## src/rtl/ddr3_rd_arbiter.sv

```systemverilog
// Two-requester AXI4 read arbiter in front of the DDR3 controller.
// Round-robin grant with one burst in flight. R beats are routed to the
// current owner. No request is accepted until calibration is done. A sticky
// flag records any disagreement between the rlast position and arlen.
//
// Handshakes: a transfer on any AR or R channel happens on the rising clk
// edge where both valid and ready are 1. Once a valid is raised, the sender
// holds it and its payload until that edge. mN_arready is combinational and
// is high only in IDLE, and only for the requester that wins that cycle.
module ddr3_rd_arbiter #(
    parameter int ID_W   = 2,
    parameter int ADDR_W = 32,
    parameter int DATA_W = 32
) (
    input  logic              clk,
    input  logic              aresetn,
    input  logic              phy_init_done,
    input  logic [ADDR_W-1:0] m0_araddr,
    input  logic [7:0]        m0_arlen,
    input  logic              m0_arvalid,
    output logic              m0_arready,
    output logic [DATA_W-1:0] m0_rdata,
    output logic [1:0]        m0_rresp,
    output logic              m0_rlast,
    output logic              m0_rvalid,
    input  logic              m0_rready,
    input  logic [ADDR_W-1:0] m1_araddr,
    input  logic [7:0]        m1_arlen,
    input  logic              m1_arvalid,
    output logic              m1_arready,
    output logic [DATA_W-1:0] m1_rdata,
    output logic [1:0]        m1_rresp,
    output logic              m1_rlast,
    output logic              m1_rvalid,
    input  logic              m1_rready,
    output logic [ID_W-1:0]   s_axi_arid,
    output logic [ADDR_W-1:0] s_axi_araddr,
    output logic [7:0]        s_axi_arlen,
    output logic [2:0]        s_axi_arsize,
    output logic [1:0]        s_axi_arburst,
    output logic              s_axi_arvalid,
    input  logic              s_axi_arready,
    input  logic [ID_W-1:0]   s_axi_rid,
    input  logic [DATA_W-1:0] s_axi_rdata,
    input  logic [1:0]        s_axi_rresp,
    input  logic              s_axi_rlast,
    input  logic              s_axi_rvalid,
    output logic              s_axi_rready,
    output logic              err_beat,
    output logic [1:0]        dbg_state
);

    typedef enum logic [1:0] {
        IDLE = 2'd0,
        ADDR = 2'd1,
        DATA = 2'd2
    } state_t;

    localparam logic [2:0] ARSIZE = 3'($clog2(DATA_W / 8));

    state_t            state_q, state_d;
    logic              last_grant_q, last_grant_d;
    logic              owner_q, owner_d;
    logic [7:0]        beat_cnt_q, beat_cnt_d;
    logic              err_q, err_d;
    logic [ADDR_W-1:0] araddr_q, araddr_d;
    logic [7:0]        arlen_q, arlen_d;
    logic [ID_W-1:0]   arid_q, arid_d;
    logic              arvalid_q, arvalid_d;

    logic              can_grant;
    logic              pick;
    logic              ar_fire;
    logic              in_data;
    logic              r_fire;

    // Only one burst is ever in flight, so the returned ID carries no information.
    logic              unused_rid;
    assign unused_rid = ^s_axi_rid;

    // Request side: pick this cycle's winner and raise its one-cycle arready.
    always_comb begin
        can_grant = aresetn && (state_q == IDLE) && phy_init_done;
        if (m0_arvalid && m1_arvalid) begin
            pick = ~last_grant_q;
        end else begin
            pick = m1_arvalid;
        end
        m0_arready = can_grant && m0_arvalid && !pick;
        m1_arready = can_grant && m1_arvalid && pick;
        ar_fire    = m0_arready || m1_arready;
    end

    // Read data side: route beats to the owner; the other requester sees nothing.
    always_comb begin
        in_data      = (state_q == DATA);
        s_axi_rready = in_data && (owner_q ? m1_rready : m0_rready);
        r_fire       = s_axi_rvalid && s_axi_rready;
        m0_rvalid    = in_data && !owner_q && s_axi_rvalid;
        m0_rdata     = (in_data && !owner_q) ? s_axi_rdata : '0;
        m0_rresp     = (in_data && !owner_q) ? s_axi_rresp : 2'b00;
        m0_rlast     = in_data && !owner_q && s_axi_rlast;
        m1_rvalid    = in_data && owner_q && s_axi_rvalid;
        m1_rdata     = (in_data && owner_q) ? s_axi_rdata : '0;
        m1_rresp     = (in_data && owner_q) ? s_axi_rresp : 2'b00;
        m1_rlast     = in_data && owner_q && s_axi_rlast;
    end

    // Next-state logic for the IDLE -> ADDR -> DATA -> IDLE walk.
    always_comb begin
        state_d      = state_q;
        last_grant_d = last_grant_q;
        owner_d      = owner_q;
        beat_cnt_d   = beat_cnt_q;
        err_d        = err_q;
        araddr_d     = araddr_q;
        arlen_d      = arlen_q;
        arid_d       = arid_q;
        arvalid_d    = arvalid_q;
        case (state_q)
            IDLE: begin
                if (ar_fire) begin
                    owner_d   = pick;
                    araddr_d  = pick ? m1_araddr : m0_araddr;
                    arlen_d   = pick ? m1_arlen : m0_arlen;
                    arid_d    = ID_W'(pick);
                    arvalid_d = 1'b1;
                    state_d   = ADDR;
                end
            end
            ADDR: begin
                if (s_axi_arready) begin
                    arvalid_d  = 1'b0;
                    beat_cnt_d = 8'd0;
                    state_d    = DATA;
                end
            end
            DATA: begin
                if (r_fire) begin
                    beat_cnt_d = beat_cnt_q + 8'd1;
                    if (s_axi_rlast) begin
                        // Early rlast still ends the burst; it is only flagged.
                        if (beat_cnt_q != arlen_q) begin
                            err_d = 1'b1;
                        end
                        last_grant_d = owner_q;
                        state_d      = IDLE;
                    end else if (beat_cnt_q == arlen_q) begin
                        // Missing rlast: flag it and keep routing until rlast arrives.
                        err_d = 1'b1;
                    end
                end
            end
            default: begin
                state_d = IDLE;
            end
        endcase
    end

    // State and registered AR outputs; m0 wins the first contested grant after reset.
    always_ff @(posedge clk or negedge aresetn) begin
        if (!aresetn) begin
            state_q      <= IDLE;
            last_grant_q <= 1'b1;
            owner_q      <= 1'b0;
            beat_cnt_q   <= 8'd0;
            err_q        <= 1'b0;
            araddr_q     <= '0;
            arlen_q      <= 8'd0;
            arid_q       <= '0;
            arvalid_q    <= 1'b0;
        end else begin
            state_q      <= state_d;
            last_grant_q <= last_grant_d;
            owner_q      <= owner_d;
            beat_cnt_q   <= beat_cnt_d;
            err_q        <= err_d;
            araddr_q     <= araddr_d;
            arlen_q      <= arlen_d;
            arid_q       <= arid_d;
            arvalid_q    <= arvalid_d;
        end
    end

    assign s_axi_arid    = arid_q;
    assign s_axi_araddr  = araddr_q;
    assign s_axi_arlen   = arlen_q;
    assign s_axi_arsize  = ARSIZE;
    assign s_axi_arburst = 2'b01;
    assign s_axi_arvalid = arvalid_q;
    assign err_beat      = err_q;
    assign dbg_state     = state_q;

endmodule

```

## config.mk

```make
export PLATFORM = asap7
export DESIGN_NAME = ddr3_rd_arbiter
export DESIGN_NICKNAME = d
export VERILOG_FILES = /design/src/rtl/ddr3_rd_arbiter.sv
export SDC_FILE = /design/constraint.sdc
export NUM_CORES = 1
export LEC_CHECK = 0
export ABC_AREA = 1
export BUFFER_PORTS_ARGS = -buffer_cell BUFx4_ASAP7_75t_R
export CAP_MARGIN = 10
export CORE_UTILIZATION = 40
export CORNER = BC
export CTS_CLUSTER_DIAMETER = 15
export DETAILED_ROUTE_END_ITERATION = 8
export PLACE_DENSITY_LB_ADDON = 0.1
export SLEW_MARGIN = 20
export SYNTH_ARGS = -nofsm -noshare
export SYNTH_HDL_FRONTEND = slang
export SYNTH_SLANG_ARGS = --single-unit
```

## constraint.sdc

```tcl
# times in ps, capacitances in fF
create_clock -name clk -period 205 [get_ports clk]
set_input_delay 10.25 -clock clk [delete_from_list [all_inputs] [get_ports clk]]
set_output_delay 10.25 -clock clk [all_outputs]
set_load 2 [all_outputs]
```

# Word-level counts from Yosys, hierarchy flattened
# Cells that the tools add are included.
[classes] addsub=1 eq_ne=9 n_mux=22 n_bitwise=1 n_reduce_logical=28
[ops] op="32-bit two-way mux" n=3
[ops] op="8-bit two-way mux" n=3
[ops] op="8-bit one-hot mux with 2 select lines" n=1
[ops] op="1-bit logical AND" n=15
[ops] op="2-bit two-way mux" n=6
[ops] op="3-bit AND reduction" n=3
[ops] op="8-bit by 1-bit adder with 8-bit output (second input constant)" n=1
[ops] op="8-bit equality test" n=1
[ops] op="8-bit inequality test" n=1
[ops] op="4-bit AND reduction" n=2
[ops] op="1-bit two-way mux" n=7
[ops] op="2-bit inequality test (second input constant)" n=3
[ops] op="2-bit one-hot mux with 3 select lines" n=1
[ops] op="2-bit nonzero test" n=3
[ops] op="2-bit by 1-bit inequality test with 1-bit output (second input constant)" n=2
[ops] op="2-bit by 1-bit equality test with 1-bit output (second input constant)" n=1
[ops] op="2-bit equality test (second input constant)" n=1
[ops] op="1-bit zero test" n=2
[ops] op="2-bit zero test" n=1
[ops] op="1-bit one-hot mux with 2 select lines" n=1
[ops] op="2-bit AND reduction" n=1
[ops] op="1-bit logical OR" n=1
[ops] op="1-bit inverter" n=1
[word_totals] register_bits=54 inputBits=126 out_inout_bits=126 wordCells=69

# Longest topological paths before layout
# Gate-level depths: netlist of run 1.
[depth] depth_word=8 depth_mapped=9 ltp_nobuf=8

# Least setup slack after synthesis of run 1
# Ideal clock, no wire load.
[synth_timing] path_type="reg2reg" startpoint="register state_q[0], in the netlist dbg_state[0]" endpoint="register araddr_q[0], in the netlist s_axi_araddr[0]" setup_ps=14.8 arrival_time_ps=161.2 required_time_ps=190.2 setup_slack_ps=29.1 path_stages_with_launch=8 n_path_buf=2 period_less_slack_ps=175.9 cell_sequence="DFFASRHQNx1 AND3x1 NAND2x1 AO21x1 BUFx3 BUFx3 NOR2x1 AO21x1"
[synth_between] elab_chain_len=7 elab_cells_between_ends=9 cone_classes="reduce/logical: 9"
[synth_lines] item="from (decl)" line="61" rtl="state_t state_q, state_d;"
[synth_lines] item="from (signal assigned)" line="173" rtl="state_q <= state_d;"
[synth_lines] item="2-bit zero test (*)" line="83, 120"
[synth_lines] item="1-bit logical AND (2 in series)" line="83" rtl="can_grant = aresetn && (state_q == IDLE) && phy_init_done;"
[synth_lines] item="1-bit logical AND, on equally long branches (2 in series)" line="89, 90"
[synth_lines] item="1-bit logical OR" line="91" rtl="ar_fire = m0_arready || m1_arready;"
[synth_lines] item="2-bit AND reduction (no source line) (*)"
[synth_lines] item="to (signal assigned)" line="178" rtl="araddr_q <= araddr_d;"
[synth_lines] item="to (decl)" line="66" rtl="logic [ADDR_W-1:0] araddr_q, araddr_d;"
# Mark *: on every way between the ends. The rest lies on a longest branch, timed or not.
# A chain may end at the register's enable or synchronous reset.

# Final worst setup path of run 1
[layout_timing] startpoint="register state_q[1], in the netlist dbg_state[1]" endpoint="output port m0_rdata[31]"
[layout_between] elab_chain_len=3
[layout_lines] item="2-bit equality test" line="96" rtl="in_data = (state_q == DATA);"
[layout_lines] item="1-bit logical AND" line="100" rtl="m0_rdata = (in_data && !owner_q) ? s_axi_rdata : '0;"
[layout_lines] item="32-bit two-way mux" line="100"
[layout_lines] item="to (decl)" line="22" rtl="output logic [DATA_W-1:0] m0_rdata,"
# Every way passes these cells.

==> key figures, run 1 <==
STA
  • Max-slew violations: 0
  • Clock skew: 3.631 ps
  • FMAX: 4846 MHz
  • Final Hold Viols: 0
  • Final setup viols: 6
  • Worst setup margin: -1.370 ps
  • Sum Neg Setup Slack: -3.682 ps
  • Worst slew margin: 0.5270
  • RSZ-0062 raised after global routing: true
  • Worst slew pin tran: 151.3 ps
  • Part of the cycle the worst path needs: 1.007
  • Final min period: 206.4 ps

GRT
  • GR peak layer: M2
  • Largest net degree at the start of global routing: 55
  • M3 track demand over resource: 0.1822
  • Grt M2 use: 0.2036
  • First-pass GRT wire length: 2416 um
  • Total gr overflow: 0
  • Vias in the first global route: 4975
  • M4 Use GR: 0.05184
  • Gr usage total: 0.09517

Pwr
  • Clock power frac: 0.089
  • P_leak: 53.98 nW
  • Tot Pwr: 2.932 mW
  • Pwr per Cell Area: 31430 nW/um^2
  • Combinational share of power: 0.645
  • Sw power: 1.136 mW
  • Sw Share: 0.3875
  • Int Pwr: 1.796 mW
  • Worst VDD drop: 7.654 mV
  • Sequential power share: 0.266

Layout
  • Number of fill cells: 783
  • FF+latch area: 20.47 um^2
  • Share of cells above drive strength 1: 0.4019
  • Multi-input logic area: 30.24 um^2
  • Area growth, synth to finish: 61.76%
  • Layout Nets: 966
  • Layout Cells excl Fill: 929
  • # diodes: 0
  • Post-layout util: 0.6581

Floorplan
  • Die Ht: 14.01 um
  • Core ar.: 141.8 um^2
  • Full die area: 196.2 um^2
  • I/O Pins: 252
  • Die W: 14.01 um
  • Starting density of the core: 0.4068
  • Row count: 44

Worst setup path
  • Crit path DAT: 196 ps
  • Reg2Reg Capture Point: s_axi_araddr[31]
  • Max FO, Critical Path: 7
  • CP endpoint kind: output port
  • Worst Reg2Reg Path Length in Cells: 7
  • Reg-to-reg critical path startpoint: dbg_state[0]
  • Worst setup SP type: flop
  • CP required: 195 ps
  • FF-to-FF setup slack: 6 ps
  • Critical path class: reg2out

Route
  • DR iter-0 viols: 83
  • Drt drc: 0
  • Routed vias/inst: 5.524
  • Total Wirelength: 1547 um
  • TritonRoute pass-1 iters: 3
  • Via count: 5132
  • DR WL/cell: 1.665 um
  • ANT nets after route: 0

Synthesis
  • Synthesized area: 57.68 um^2
  • Share of the synthesized area in the top cell type: 0.3549
  • Top cells by area, synth: DFFASRHQNx1 35%, NOR2x1 25%, AO21x1 14%
  • Seq/Total Area, Yosys: 0.3549
  • Yosys warning total: 1
  • Synth area leader: DFFASRHQNx1
  • Yosys cell types: 24
  • FF+latch count, synth: 54
  • Syn Inst Count: 532
  • Avg Inst Size Synth: 0.1084 um^2

CTS
  • Clk root buf: BUFx4
  • Worst-skew pair later-pin latency: 45 ps
  • CTS sink count: 54
  • Clk slew on worst S/H paths: 24 ps
  • # H-tree levels: 2
  • CTS buffer count: 5
  • Longest Clk Path Bufs: 2
  • CTS tree: done

Placed design
  • Post-place setup slack: 16.58 ps
  • Final HPWL DP: 1294 um
  • Placed Instances: 904
  • Input/output buffers: 243
  • Placer Congestion: 0.5829

Status
  • Failing checks: negative setup slack
  • Status: finished, violations left

Run
  • Maxcap violations: 0

Min path
  • Hold Crit Class: in2async
## layer usage
layer  routed length [um]  vias up  part of all wire
M3                    692      350              0.45
M5                     77        0             0.050
M1                      -     2092                 -
M6                      0        0                 0
M2                    566     2581              0.37
M7                      0        -                 0
M4                    211      109              0.14
## layout make-up
class	count	share of cell area
inverters	133	0.06360
repair buffers	275	0.3233
multi-input cells	311	0.3241
clock inverters	1	0.003438
flip-flops and latches	54	0.2194
tie cells	60	0.02813
clock buffers	7	0.01047
well taps	88	0.02750
## cell usage in the layout, fill, tap and decap left out, types with 8 or more instances in the layout
cell type and count:
INVx1 128, NOR2x1 140, XOR2x2 8, BUFx4f 42
BUFx3 13, NOR2x2 25, TIEHIx1 56, BUFx4 182
NAND2x1 20, BUFx6f 35, AO21x1 89, DFFASRHQNx1 54
## cells by family after synthesis
group / Yosys count / synth area share
xor+xnor: 11 / 0.03059
simple gates: 197 / 0.3046
other cells: 2 / 0.001517
buf+inv: 165 / 0.1469
flops: 54 / 0.3549
compound gates: 103 / 0.1615
## what timing repair did
action	4_1_cts	5_1_grt
cloned	5	0
pin swaps	4	2
hold buffers	5	1
endpoints found under the hold margin	7	6
endpoints found under the setup margin	73	96
setup buffers	5	1
gates resized for setup	65	81
## power groups by stage
stage	logic (mW)	registers, mW	clock network (mW)
6_report	1.89	0.779	0.262
2_1_floorplan	1.07	0.774	0
4_1_cts	1.83	0.780	0.267
3_5_place_dp	1.72	0.792	0
3_3_place_gp	1.71	0.789	0
5_1_grt	1.97	0.790	0.278
## synthesized netlist by cell type, drive strengths merged
library cell and instances:
AND2 2, AND3 1, AND4 1, AO21 90, AOI21 6, BUF 32
DFFASRHQN 54, INV 133, NAND2 25, NAND3 1, NOR2 165, NOR3 1
OA21 5, OAI21 2, OR2 1, TIEHI 1, TIELO 1, XNOR2 3
XOR2 8
## worst max-delay path, stage by stage (launching register included)
cell         delay, ps
DFFASRHQNx1         50
INVx3                9
NAND2x2             10
INVx3               10
NAND2x2             20
BUFx6f              23
NOR2x1              10
BUFx4f              15
## sequential cells by signal (all words and copies together) (netlist names)
signal and cells:
beat_cnt_q 8, owner_q 1, last_grant_q 1, s_axi_araddr 32, s_axi_arlen 8, dbg_state 2, s_axi_arvalid 1, err_beat 1
## metrics by stage
stage	hold slack [ps]	area (um^2)
floorplan	-15.54	60.22
global placement	35.42	86.58
detailed placement	35.35	86.58
CTS	0.07951	90.41
global route	1.952	93.30
finish	0.4046	93.30
## how the worst max path moves through the flow
stage | to | cells after the start | from
after floorplan | s_axi_araddr[0] | 7 | dbg_state[0]
after global placement | s_axi_araddr[18] | 6 | dbg_state[0]
after detailed placement | s_axi_arlen[3] | 6 | dbg_state[0]
after CTS | m1_rdata[14] | 7 | dbg_state[1]
after global routing | m0_rdata[29] | 7 | dbg_state[1]
final | m0_rdata[31] | 7 | dbg_state[1]
No activity file was read; power rests on OpenSTA's default activity.
==> run 2, diff against run 1 <==
--- a/config.mk
+++ b/config.mk
@@ -5,7 +5,6 @@
 export SDC_FILE = /design/constraint.sdc
 export NUM_CORES = 1
 export LEC_CHECK = 0
-export ABC_AREA = 1
 export BUFFER_PORTS_ARGS = -buffer_cell BUFx4_ASAP7_75t_R
 export CAP_MARGIN = 10
 export CORE_UTILIZATION = 40
==> run 2 against run 1 <==
The run still ends with negative setup slack unresolved. Maximum frequency barely moved. Power decreased by 10%. Sequential share of layout area rose by 0.85 points. Synthesized area down 6.9%. First-iteration DRC count is 12% higher. Register-to-register slack better by 2 ps. Cell count down 3.3%. Non-clock buffer count up 70. Wire length is 0.71% higher. Critical path type unchanged. Highest routed layer unchanged.
==> key figures, run 2 <==
Status
  • Status: finished, violations left
  • Failing checks: negative setup slack

Layout
  • Share of cells above drive strength 1: 0.6118
  • # diodes: 0
  • Layout Nets: 939
  • Most common cell after layout, fill and taps aside: BUFx4
  • Layout Cells excl Fill: 898
  • Area growth, synth to finish: 67.33%
  • Fin area: 89.83 um^2
  • Max reg flops: 32
  • Most frequent cells in the layout: 248 x BUFx4, 86 x INVx1, 85 x BUFx2, 79 x AND2x2, 56 x TIEHIx1

Min path
  • Worst hold start: m1_arvalid
  • Hold Crit Class: in2reg

Synthesis
  • Synth area leader: DFFASRHQNx1
  • Share of the synthesized area in the top cell type: 0.3813
  • Yosys warning total: 1
  • Most frequent cell after synthesis: INVx1
  • Primary FF master, synth: DFFASRHQNx1
  • Avg Inst Size Synth: 0.1237 um^2
  • Seq/Total Area, Yosys: 0.3813
  • Synthesized area: 53.68 um^2
  • Post-synth top cells: 86 x INVx1, 79 x AND2x2, 54 x DFFASRHQNx1
  • Async set or reset register ratio after synthesis: 1.000
  • Top cells by area, synth: DFFASRHQNx1 38%, AND2x2 13%, AOI21x1 9.3%
  • FF+latch count, synth: 54
  • Yosys cell types: 30
  • Syn Inst Count: 434

CTS
  • CTS tree: done
  • Clk root buf: BUFx4
  • Longest Clk Path Bufs: 2
  • CTS buffer count: 5
  • Clk slew on worst S/H paths: 23 ps
  • Worst-skew pair later-pin latency: 45 ps
  • CTS sink count: 54
  • # H-tree levels: 2

Route
  • ANT nets after route: 0
  • Detail Route M3 WL: 720 um
  • Routed vias/inst: 5.673
  • Drt drc: 0
  • Via count: 5094
  • M2 wire length: 518 um
  • DR iter-0 viols: 93
  • DR WL/cell: 1.735 um
  • M4 Wirelength: 210 um
  • Total Wirelength: 1558 um
  • TritonRoute pass-1 iters: 3

Pwr
  • P_leak: 56.63 nW
  • Pwr per Cell Area: 29280 nW/um^2
  • Tot Pwr: 2.630 mW
  • Worst VDD drop: 9.460 mV

STA
  • Worst slew pin tran: 138.3 ps
  • Final setup viols: 13
  • FMAX: 4843 MHz
  • Sum Neg Setup Slack: -9.647 ps
  • RSZ-0062 raised after global routing: true
  • Max-slew violations: 0
  • Worst slew margin: 0.5677
  • Final Hold Viols: 0
  • Worst setup margin: -1.494 ps
  • Clock skew: 3.420 ps
  • Final min period: 206.5 ps
  • Part of the cycle the worst path needs: 1.007

GRT
  • Vias in the first global route: 5039
  • Gr usage total: 0.1012
  • Total gr overflow: 0
  • First-pass GRT wire length: 2407 um
  • Largest net degree at the start of global routing: 55

Worst setup path
  • Top delay family on crit path: flip-flops
  • Critical path class: reg2out
  • Bufs and invs on worst path: 3
  • Cells along the critical path: INVx3 > AND3x2 > BUFx10 > AND2x2 > BUFx4
  • Worst setup SP type: flop
  • Crit path DAT: 196 ps
  • Slowest-stage cell, CP: DFFASRHQNx1
  • CP required: 195 ps
  • CP endpoint kind: output port
  • Max incr delay on CP: 51 ps
  • Max FO, Critical Path: 19
  • Critical path launch point: dbg_state[1]
  • Reg-to-reg critical path startpoint: dbg_state[1]

Placed design
  • Placer Congestion: 0.5875
  • DP Area: 81.49 um^2
  • Placed Instances: 795
  • Post-place setup slack: 14.06 ps
  • Input/output buffers: 243
  • Final HPWL DP: 1198 um

Floorplan
  • Die W: 13.58 um
  • Full die area: 184.5 um^2
  • I/O Pins: 252
  • Starting density of the core: 0.4097
  • Row count: 42
  • Core ar.: 131.0 um^2
  • Die Ht: 13.58 um

Run
  • Maxcap violations: 0
==> run 2: changes by cell type in the layout (fill, tap and decap cells not counted), moves of 30 or more <==
cell     previous run  this run
AOI21x1             6        43
OA211x2             0        41
BUFx2               6        85
INVx1             128        86
BUFx4             182       248
BUFx4f             42         0
AND2x2              2        79
AO21x1             89         4
BUFx6f             35         5
NOR2x1            140         1
==> run 2: final timing paths <==
path | end | slack, ps | cells after the start
worst max-delay path | m1_rdata[10] | -1 | 5
worst min-delay path | dbg_state[0] | 2 | 3
min in group asynchronous | s_axi_arlen[2] | 4 | 3
max in group asynchronous | last_grant_q | 145 | 3
worst min register to register | s_axi_araddr[24] | 39 | 1
worst max register to register | s_axi_araddr[29] | 8 | 5
==> run 2: through the flow <==
stage,hold WS [ps],utilization
after floorplan,-15.54,-
after global placement,33.47,0.6218
after detailed placement,33.68,0.6218
after CTS,0.5969,0.6790
after global routing,1.530,0.6855
final,2.382,0.6855
==> run 2: per-layer routing <==
layer / GRT usage / share of wire
M7: 0 / 0
M6: 0 / 0
M5: 0.04180 / 0.069
M4: 0.05339 / 0.13
M3: 0.2022 / 0.46
M2: 0.2002 / 0.33
==> run 2: repair_timing <==
action	CTS	global route
resized for setup	6	8
endpoints found under the hold margin	45	7
setup endpoints to repair	74	111
setup buffers	3	2
cloned	0	5
pin swaps	1	1
hold buffers	84	1
==> run 2: cells by family (layout without fill, tap and decap cells) <==
kind of cell / count (synthesis) / after routing / synth area share
simple gates: 146 / 146 / 0.2404
compound gates: 97 / 98 / 0.2080
flops: 54 / 54 / 0.3813
buf+inv: 122 / 443 / 0.1293
other cells: 2 / 60 / 0.001630
xor+xnor: 13 / 13 / 0.03938
==> run 2: tightest hold or removal path: cells and delay by family <==
kind / cells / cell delay [ps]
AOI/OAI and AO/OA: 1 / 24
buffers and inverters: 1 / 18
and+or+nand+nor: 1 / 8
==> run 2: final cells by class <==
class	count	area (um^2)
multi-input combinational	257	26.33
fill	699	41.22
timing repair buffer	345	33.01
clock inverter	2	0.1750
tie	60	2.624
clock buffer	6	0.7436
inverter	90	4.024
tap	84	2.449
sequential	54	20.47
==> run 2: power by group <==
group          switching [mW]  internal [mW]
sequential              0.179          0.678
clock                   0.132         0.0988
combinational           0.633          0.910
==> run 3, diff against run 2 <==
--- a/config.mk
+++ b/config.mk
@@ -5,12 +5,12 @@
 export SDC_FILE = /design/constraint.sdc
 export NUM_CORES = 1
 export LEC_CHECK = 0
-export BUFFER_PORTS_ARGS = -buffer_cell BUFx4_ASAP7_75t_R
 export CAP_MARGIN = 10
 export CORE_UTILIZATION = 40
 export CORNER = BC
 export CTS_CLUSTER_DIAMETER = 15
 export DETAILED_ROUTE_END_ITERATION = 8
+export DONT_BUFFER_PORTS = 1
 export PLACE_DENSITY_LB_ADDON = 0.1
 export SLEW_MARGIN = 20
 export SYNTH_ARGS = -nofsm -noshare
==> run 3 against run 2 <==
First-iteration DRC count increased by 42%. Global-route usage shrank 1.8 points. The flow finishes with violations (negative hold slack). Worst setup slack better by 8.2 ps. Wire length shrank 9.9%. Clock power down 5%. Highest routed layer unchanged. Register-to-register slack barely moved. Count of clock-buffer cells in the layout up 1.
==> key figures, run 3 (same netlist as run 2, synthesis figures left out) <==
Status
  • Status: finished, violations left
  • Failing checks: negative hold slack

STA
  • Clock skew: 2.858 ps
  • RSZ-0062 raised after global routing: false
  • FMAX: 5043 MHz
  • Max-slew violations: 0
  • Hold WS: -1.895 ps
  • Final Hold Viols: 3
  • Sum Neg Setup Slack: 0 ps
  • Final min period: 198.3 ps
  • Part of the cycle the worst path needs: 0.9674
  • Final setup viols: 0
  • Worst slew margin: 0.3620
  • Worst slew pin tran: 204.2 ps

Worst setup path
  • Worst setup SP type: flop
  • Critical path launch point: last_grant_q
  • WP depth: 7
  • Max FO, Critical Path: 24
  • Cells along the critical path: OAI21x1 > BUFx4f > NAND2x1 > OA211x2 > BUFx2 > AOI21x1 > BUFx2
  • Critical path class: reg2reg
  • CP required: 238 ps
  • Top delay family on crit path: compound AO/OA/AOI/OAI gates
  • Bufs and invs on worst path: 3
  • CP endpoint kind: flop
  • Max incr delay on CP: 54 ps
  • Critical Path Most Common Cell: BUFx2
  • Slowest-stage cell, CP: DFFASRHQNx1
  • Crit path DAT: 231 ps
  • Reg-to-reg critical path startpoint: last_grant_q
  • Worst Reg2Reg Path Length in Cells: 7

Pwr
  • Int Pwr: 1.279 mW
  • Sw Share: 0.4073
  • Worst VDD drop: 8.168 mV
  • Sw power: 879.0 uW
  • Pwr per Cell Area: 30090 nW/um^2
  • Combinational share of power: 0.499
  • P_leak: 40.58 nW
  • Sequential power share: 0.399
  • Clock power frac: 0.102

Route
  • Drt drc: 0
  • Total Wirelength: 1404 um
  • DR iter-0 viols: 132
  • DR WL/cell: 1.880 um
  • TritonRoute pass-1 iters: 3
  • ANT nets after route: 0
  • Via count: 4654
  • Routed vias/inst: 6.230

Floorplan
  • Die W: 13.58 um
  • I/O Pins: 252
  • Core ar.: 131.0 um^2
  • Row count: 42
  • Die Ht: 13.58 um
  • Full die area: 184.5 um^2
  • Starting density of the core: 0.4097

GRT
  • Vias in the first global route: 4209
  • Largest net degree at the start of global routing: 55
  • Gr usage total: 0.08275
  • Total gr overflow: 0
  • First-pass GRT wire length: 1980 um

Run
  • Maxcap violations: 0

Layout
  • Most common cell after layout, fill and taps aside: BUFx2
  • Max reg flops: 32
  • # diodes: 0
  • Layout Nets: 788
  • Most frequent cells in the layout: 184 x BUFx2, 86 x INVx1, 79 x AND2x2, 56 x TIEHIx1, 54 x DFFASRHQNx1
  • Share of cells above drive strength 1: 0.5219
  • Area growth, synth to finish: 33.62%
  • Fin area: 71.73 um^2

CTS
  • Clk slew on worst S/H paths: 22 ps
  • # H-tree levels: 2
  • CTS buffer count: 5
  • CTS tree: done
  • Longest Clk Path Bufs: 2
  • Worst-skew pair later-pin latency: 44 ps
  • CTS sink count: 54
  • Clk root buf: BUFx4

Placed design
  • Input/output buffers: 0
  • Placer Congestion: 0.6023
  • Final HPWL DP: 984.4 um
  • DP Area: 56.98 um^2

Min path
  • Hold Crit Class: in2async
run 3: changes by cell type in the layout (fill, tap and decap cells not counted), moves of 2 or more:
cell    previous run  this run
BUFx4            248         5
AND3x4             0         2
BUFx10             2         0
AND3x2             3         1
BUFx3             10         5
BUFx2             85       184
run 3: metal layers:
layer,global-route usage,vias to the layer above,wire length [um]
M1,-,1738,-
M7,0,-,0
M2,0.1582,2378,436
M6,0,0,0
M5,0.03560,0,108
M3,0.1618,424,630
M4,0.05296,114,228
run 3: final timing paths:
kind	to	slack (ps)
worst max-delay path	s_axi_arlen[1]	7
min in group clk	s_axi_araddr[2]	-0.1
worst max register to register	s_axi_arlen[1]	7
worst min register to register	s_axi_araddr[25]	39
worst min-delay path	beat_cnt_q[2]	-2
max in group asynchronous	last_grant_q	125
run 3: metrics by stage:
step                      power, mW  setup slack, ps    util  cells
after floorplan               1.690            35.79       -    492
after global placement        1.762            29.62  0.4348    554
after detailed placement      1.768            29.68  0.4348    554
after CTS                     2.107            1.535  0.5063    678
after global routing          2.240           0.7967  0.5474    747
final                         2.158            6.686  0.5474    747
run 3: cell type report:
class	count	area [um^2]
Multi-Input combinational cell	256	26.42
Sequential cell	54	20.47
Clock inverter	1	0.1021
Timing Repair Buffer	195	14.89
Tie cell	60	2.624
Inverter	90	4.024
Clock buffer	7	0.7582
Tap cell	84	2.449
Fill cell	648	59.31
run 3: power groups by stage:
| stage | registers, mW | clock network (mW) | logic [mW] |
|---|---|---|---|
| 5_1_grt | 0.878 | 0.234 | 1.13 |
| 4_1_cts | 0.864 | 0.225 | 1.02 |
| 3_3_place_gp | 0.875 | 0 | 0.887 |
| 6_report | 0.862 | 0.220 | 1.08 |
| 2_1_floorplan | 0.856 | 0 | 0.834 |
| 3_5_place_dp | 0.876 | 0 | 0.892 |
run 3: timing repair:
item	4_1_cts	5_1_grt
gates cloned	0	1
setup endpoints to repair	57	72
hold buffers	114	68
gates resized for setup	2	4
endpoints found under the hold margin	103	39
setup buffers	2	0
run 3: worst reg2reg max path, stage by stage, from the launching register on:
cell and delay, ps:
DFFASRHQNx1 54, OAI21x1 23, BUFx4f 28, NAND2x1 17, OA211x2 29, BUFx2 15, AOI21x1 8, BUFx2 14
